===== config.mk =====
export PLATFORM = asap7
export DESIGN_NAME = fp_divider_flat
export DESIGN_NICKNAME = d
export VERILOG_FILES = /design/src/rtl/fp_divider_if.sv /design/src/rtl/fp_divider.sv /design/src/flat_wrapper.sv
export SDC_FILE = /design/constraint.sdc
export NUM_CORES = 1
export LEC_CHECK = 0
export ABC_AREA = 1
export ABC_CLOCK_PERIOD_IN_PS = 1440
export BUFFER_PORTS_ARGS = -buffer_cell BUFx2_ASAP7_75t_R
export CAP_MARGIN = 10
export CORE_UTILIZATION = 37
export CORNER = TC
export DETAILED_ROUTE_END_ITERATION = 8
export PLACE_DENSITY = 0.61
export SLEW_MARGIN = 40
export SYNTH_ARGS = -nofsm -noshare
export SYNTH_HDL_FRONTEND = slang
export SYNTH_SLANG_ARGS = --single-unit

===== constraint.sdc =====
# times in ps, capacitances in fF
create_clock -name clk -period 1440 [get_ports clk]
set_clock_uncertainty 20 [all_clocks]
set_input_delay 216 -clock clk [delete_from_list [all_inputs] [get_ports clk]]
set_output_delay 216 -clock clk [all_outputs]
set_load 2 [all_outputs]

===== src/rtl/fp_divider_if.sv =====
// fp_divider_if: request/response bundle for the single-precision divider
//   start     - request, honoured only while the divider is idle
//   A, B      - dividend / divisor, captured on an accepted start
//   busy      - operation in flight
//   done      - one-cycle pulse, result and flags valid
//   result    - quotient A/B
//   overflow  - result exponent above 254
//   underflow - result exponent below 1
//   exception - divide-by-zero or Inf/NaN operand
interface fp_divider_if #(parameter int XLEN = 32);
   logic            start;
   logic [XLEN-1:0] A;
   logic [XLEN-1:0] B;
   logic            busy;
   logic            done;
   logic [XLEN-1:0] result;
   logic            overflow;
   logic            underflow;
   logic            exception;
   modport master (output start, A, B, input busy, done, result, overflow, underflow, exception);
   modport slave  (input start, A, B, output busy, done, result, overflow, underflow, exception);
endinterface


===== src/rtl/fp_divider.sv =====
// fp_divider: multi-cycle IEEE-754 single-precision divider, restoring, truncating
//   clk - rising-edge clock
//   rst - synchronous active-high reset
//   bus - fp_divider_if slave (start/A/B in, busy/done/result/flags out)
module fp_divider #(parameter int XLEN = 32) (
   input logic        clk,
   input logic        rst,
   fp_divider_if.slave bus
);
   typedef enum logic [1:0] {IDLE, DIVIDE, NORMALIZE} state_t;
   state_t            r_state, w_next;
   logic [4:0]        r_cnt;
   logic              r_sign;
   logic [7:0]        r_ea, r_eb;
   logic [23:0]       r_mb;
   logic [24:0]       r_rem, r_q;
   logic [XLEN-1:0]   r_result;
   logic              r_done, r_ovf, r_unf, r_exc;
   logic              w_ge;
   logic [23:0]       w_diff;
   logic signed [9:0] w_exp;
   logic [22:0]       w_man;
   logic [XLEN-1:0]   w_res;
   logic              w_ovf, w_unf, w_exc;
   assign bus.busy      = r_state != IDLE;
   assign bus.done      = r_done;
   assign bus.result    = r_result;
   assign bus.overflow  = r_ovf;
   assign bus.underflow = r_unf;
   assign bus.exception = r_exc;
   // remainder stays below 2*Mb, so after a subtraction it fits in 24 bits
   assign w_ge   = r_rem >= {1'b0, r_mb};
   assign w_diff = w_ge ? 24'(r_rem - {1'b0, r_mb}) : r_rem[23:0];
   // q[24] set means the quotient is in [1,2); otherwise q[23] is the leading one
   assign w_exp = $signed({2'b00, r_ea}) - $signed({2'b00, r_eb}) + (r_q[24] ? 10'sd127 : 10'sd126);
   assign w_man = r_q[24] ? r_q[23:1] : r_q[22:0];
   always_comb begin
      w_next = r_state;
      case (r_state)
         IDLE:    w_next = bus.start ? DIVIDE : IDLE;
         DIVIDE:  w_next = (r_cnt == 5'd24) ? NORMALIZE : DIVIDE;
         default: w_next = IDLE;
      endcase
   end
   always_comb begin
      w_res = {r_sign, w_exp[7:0], w_man};
      w_ovf = 1'b0;
      w_unf = 1'b0;
      w_exc = 1'b0;
      if (r_ea == 8'hFF || r_eb == 8'hFF) begin
         w_res = {r_sign, 8'hFF, 23'h400000};
         w_exc = 1'b1;
      end else if (r_eb == 8'h00) begin
         w_res = {r_sign, 8'hFF, 23'd0};
         w_exc = 1'b1;
      end else if (r_ea == 8'h00) begin
         w_res = {r_sign, 31'd0};
      end else if (w_exp > 10'sd254) begin
         w_res = {r_sign, 8'hFF, 23'd0};
         w_ovf = 1'b1;
      end else if (w_exp < 10'sd1) begin
         w_res = {r_sign, 31'd0};
         w_unf = 1'b1;
      end
   end
   always_ff @(posedge clk) begin
      if (rst) begin
         r_state  <= IDLE;
         r_cnt    <= 5'd0;
         r_done   <= 1'b0;
         r_result <= '0;
         r_ovf    <= 1'b0;
         r_unf    <= 1'b0;
         r_exc    <= 1'b0;
      end else begin
         r_state <= w_next;
         r_done  <= 1'b0;
         case (r_state)
            IDLE: if (bus.start) begin
               r_sign <= bus.A[31] ^ bus.B[31];
               r_ea   <= bus.A[30:23];
               r_eb   <= bus.B[30:23];
               r_mb   <= {1'b1, bus.B[22:0]};
               r_rem  <= {2'b01, bus.A[22:0]};
               r_q    <= '0;
               r_cnt  <= 5'd0;
            end
            DIVIDE: begin
               r_q   <= {r_q[23:0], w_ge};
               r_rem <= {w_diff, 1'b0};
               r_cnt <= r_cnt + 5'd1;
            end
            default: begin
               r_result <= w_res;
               r_ovf    <= w_ovf;
               r_unf    <= w_unf;
               r_exc    <= w_exc;
               r_done   <= 1'b1;
            end
         endcase
      end
   end
endmodule


===== src/flat_wrapper.sv =====
// flat-port wrapper written by rule: the top's interface ports become plain ports
module fp_divider_flat 
#(parameter int XLEN = 32)
  (clk, rst, bus_start, bus_A, bus_B, bus_busy, bus_done, bus_result, bus_overflow, bus_underflow, bus_exception);
  fp_divider_if #(.XLEN(XLEN)) bus_i ();
  input logic clk;
  input logic rst;
  input wire logic [$bits(bus_i.start)-1:0] bus_start;
  input wire logic [$bits(bus_i.A)-1:0] bus_A;
  input wire logic [$bits(bus_i.B)-1:0] bus_B;
  output wire logic [$bits(bus_i.busy)-1:0] bus_busy;
  output wire logic [$bits(bus_i.done)-1:0] bus_done;
  output wire logic [$bits(bus_i.result)-1:0] bus_result;
  output wire logic [$bits(bus_i.overflow)-1:0] bus_overflow;
  output wire logic [$bits(bus_i.underflow)-1:0] bus_underflow;
  output wire logic [$bits(bus_i.exception)-1:0] bus_exception;
  assign bus_i.start = bus_start;
  assign bus_i.A = bus_A;
  assign bus_i.B = bus_B;
  assign bus_busy = bus_i.busy;
  assign bus_done = bus_i.done;
  assign bus_result = bus_i.result;
  assign bus_overflow = bus_i.overflow;
  assign bus_underflow = bus_i.underflow;
  assign bus_exception = bus_i.exception;
  fp_divider #(.XLEN(XLEN)) u_core (.clk(clk), .rst(rst), .bus(bus_i));
endmodule

==> flow_metrics.env <==
export IMPL_cts_root_buffer="BUFx4"
export IMPL_die_area_um2=392
export IMPL_p_switching_uw=205
export IMPL_drive_gt1_frac=0.263
export IMPL_crit_arrival_ps=620
export IMPL_path_clk_slew_ps=19
export IMPL_dr_first_iter_drc_count=196
export IMPL_synthesis_area_um2=117
export IMPL_power_frac_comb=0.463
export IMPL_first_global_vias=7557
export IMPL_initial_core_util=0.376
export IMPL_worst_ep_required_time_ps=1486
export IMPL_status="completed"
export IMPL_p_sw_frac=0.409
export IMPL_ys_warn_count=1
export IMPL_die_h_um=19.8
export IMPL_power_frac_seq=0.294
export IMPL_setup_worst_path_end_class="flip-flop"
export IMPL_cts_buffers=17
export IMPL_pre_cts_ws_ps=858
export IMPL_p_clk_frac=0.242
export IMPL_cts_resized=0
export IMPL_p_leak_uw=0.110
export IMPL_num_antenna_cells=0
export IMPL_vdd_drop_max_uv=1050
export IMPL_overflow=0
export IMPL_vias=7895
export IMPL_io_pins=104
export IMPL_start_kind="flip-flop"
export IMPL_syn_num_nets=1034
export IMPL_p_per_area_nw_per_um2=3730
export IMPL_power_uw=500
export IMPL_grt_max_degree=41
export IMPL_yosysMostFrequentCell="INVx1"
export IMPL_yosysTopAreaCell="DFFHQNx1"
export IMPL_row_count=65
export IMPL_hpwl_um=1660
export IMPL_die_w_um=19.8
export IMPL_grt_setup_unrepaired="no"
export IMPL_core_area_um2=312
export IMPL_ant_nets=0
export IMPL_synth_cell_type_count=37
export IMPL_cts_sinks=133
export IMPL_finalHoldViolations=0
export IMPL_via_per_inst=6.60
export IMPL_relSlewSlack=0.423
export IMPL_drc=0
export IMPL_yosys_top_cells_count="INVx1, DFFHQNx1, AO21x1, NOR2x1, AOI21x1"
export IMPL_netlist_instances=963
export IMPL_place_congestion=0.542
export IMPL_drt_pass1_iterations=4
export IMPL_slew_violations=0
export IMPL_clk_latency_ps=86
export IMPL_synth_ff_type="DFFHQNx1"
export IMPL_area_growth_pct=14.6
export IMPL_postLayoutSetupSlackWorst_ps=866
export IMPL_worst_pin_slew_ps=185
export IMPL_p_int_uw=295
export IMPL_critical_path_class="flip-flop to flip-flop"
export IMPL_ys_ff_latch=133
export IMPL_hp_class="flip-flop to flip-flop"
export IMPL_clockBufferDepth=2
export IMPL_max_freq_mhz=1740
export IMPL_track_usage=0.0689
export IMPL_netlist_area_leader_share=0.331
export IMPL_setup_viol=0
export IMPL_cts_setup_buffers=0
export IMPL_period_share=0.399
export IMPL_synth_area_leaders="DFFHQNx1, AO21x1, NOR2x1, AOI21x1, INVx1"
export IMPL_cts_tree="built"
export IMPL_cap_violations=0
export IMPL_portBuffers=103
export IMPL_worstPathMaxFanout=22
export IMPL_cts_htree_levels=4
export IMPL_grt_pass1_wl_um=3530
export IMPL_cts_hold_fix_buffers=0
export IMPL_seq_area_frac_synth=0.331
export IMPL_fin_crit_ps=574
export IMPL_routedWlPerCell_um=1.78
export IMPL_wirelength_um=2130
export IMPL_syn_avg_cell_area_um2=0.122
export IMPL_synthArstFlopShare=0
export IMPL_nets=1124
export IMPL_setup_tns_ps=0
-- per-layer routing --
metal | global-route usage | up-vias | routed length [um]
M6 | 0 | 0 | 0
M3 | 0.130 | 257 | 955
M5 | 0.0206 | 0 | 80
M4 | 0.0211 | 68 | 145
M2 | 0.166 | 4208 | 952
M1 | - | 3362 | -
M7 | 0 | - | 0
-- cells by family after synthesis --
kind of cell,after synthesis,share of synthesized area
compound gates,343,0.319
buf+inv,205,0.0944
simple gates,222,0.173
xor+xnor,51,0.0699
flops,133,0.331
fa+ha+maj,9,0.0126
-- sequential cells by signal, indices dropped and copies added, names as in the netlist, 2 cells and up --
register,cells
u_core.r_mb,23
u_core.r_eb,8
u_core.bus.result,32
u_core.r_ea,8
u_core.r_cnt,5
u_core.r_q,25
u_core.r_rem,25
u_core.r_state,2
-- final cells by class --
cell class              count  area, um2
inverters                 159       7.10
repair buffers            117       10.1
fillers                  1586        178
flip-flops and latches    133       38.8
clock buffers              18       3.81
clock inverters            14       3.38
well taps                 130       3.79
multi-input cells         625       67.3
-- critical path: stages, from the launching register on --
cell      delay, ps
DFFHQNx1         85
INVx1            31
FAx1             29
INVx1            24
OAI21x1          18
AOI21x1          26
AO221x1          30
OA21x2           24
FAx1             65
INVx1            31
NOR3x1           25
OAI21x1          24
OAI21x1          23
AOI21x1          26
INVx3            37
OAI22x1          22
-- worst paths after layout --
check,slack [ps],endpoint,start,cells past startpoint
worst max-delay path,866,u_core.bus.result[2],u_core.r_ea[1],15
worst min-delay path,33,u_core.bus.result[10],u_core.bus.result[10],1
worst max register to register,866,u_core.bus.result[2],u_core.r_ea[1],15
worst min register to register,33,u_core.bus.result[10],u_core.bus.result[10],1
-- cell usage in the layout (no fill, tap or decap), types with 4 or more instances in the layout --
cell	instances
BUFx3	5
AND2x2	43
AO21x1	130
OAI21x1	50
NOR2x1	105
INVx2	4
BUFx16f	4
DFFHQNx1	133
AND4x1	4
AOI22x1	16
BUFx10	16
AND3x1	12
OA211x2	4
MAJx2	5
INVx3	4
OAI22x1	26
FAx1	4
XNOR2x2	28
XOR2x2	22
AO32x1	27
NAND2x1	38
AOI21x1	72
OA21x2	14
BUFx2	103
INVx1	152
CKINVDCx6p67	4
-- power groups by stage --
stage          Clock, uW  Combinational (uW)  Sequential [uW]
5_1_grt              127                 244              148
3_5_place_dp           0                 232              151
4_1_cts              124                 233              148
3_3_place_gp           0                 226              151
2_1_floorplan          0                 220              147
6_report             121                 232              147
-- stage by stage --
step / hold slack, ps / instances / util / cell area, um2
detailed placement: 32.8 / 1164 / 0.408 / 127
global placement: 32.8 / 1154 / 0.400 / 125
CTS: 33.1 / 1196 / 0.431 / 134
global route: 33.9 / 1196 / 0.431 / 134
floorplan: 30.0 / 963 / - / 117
finish: 32.6 / 1196 / 0.431 / 134
Power figures use the tool's default switching activity.
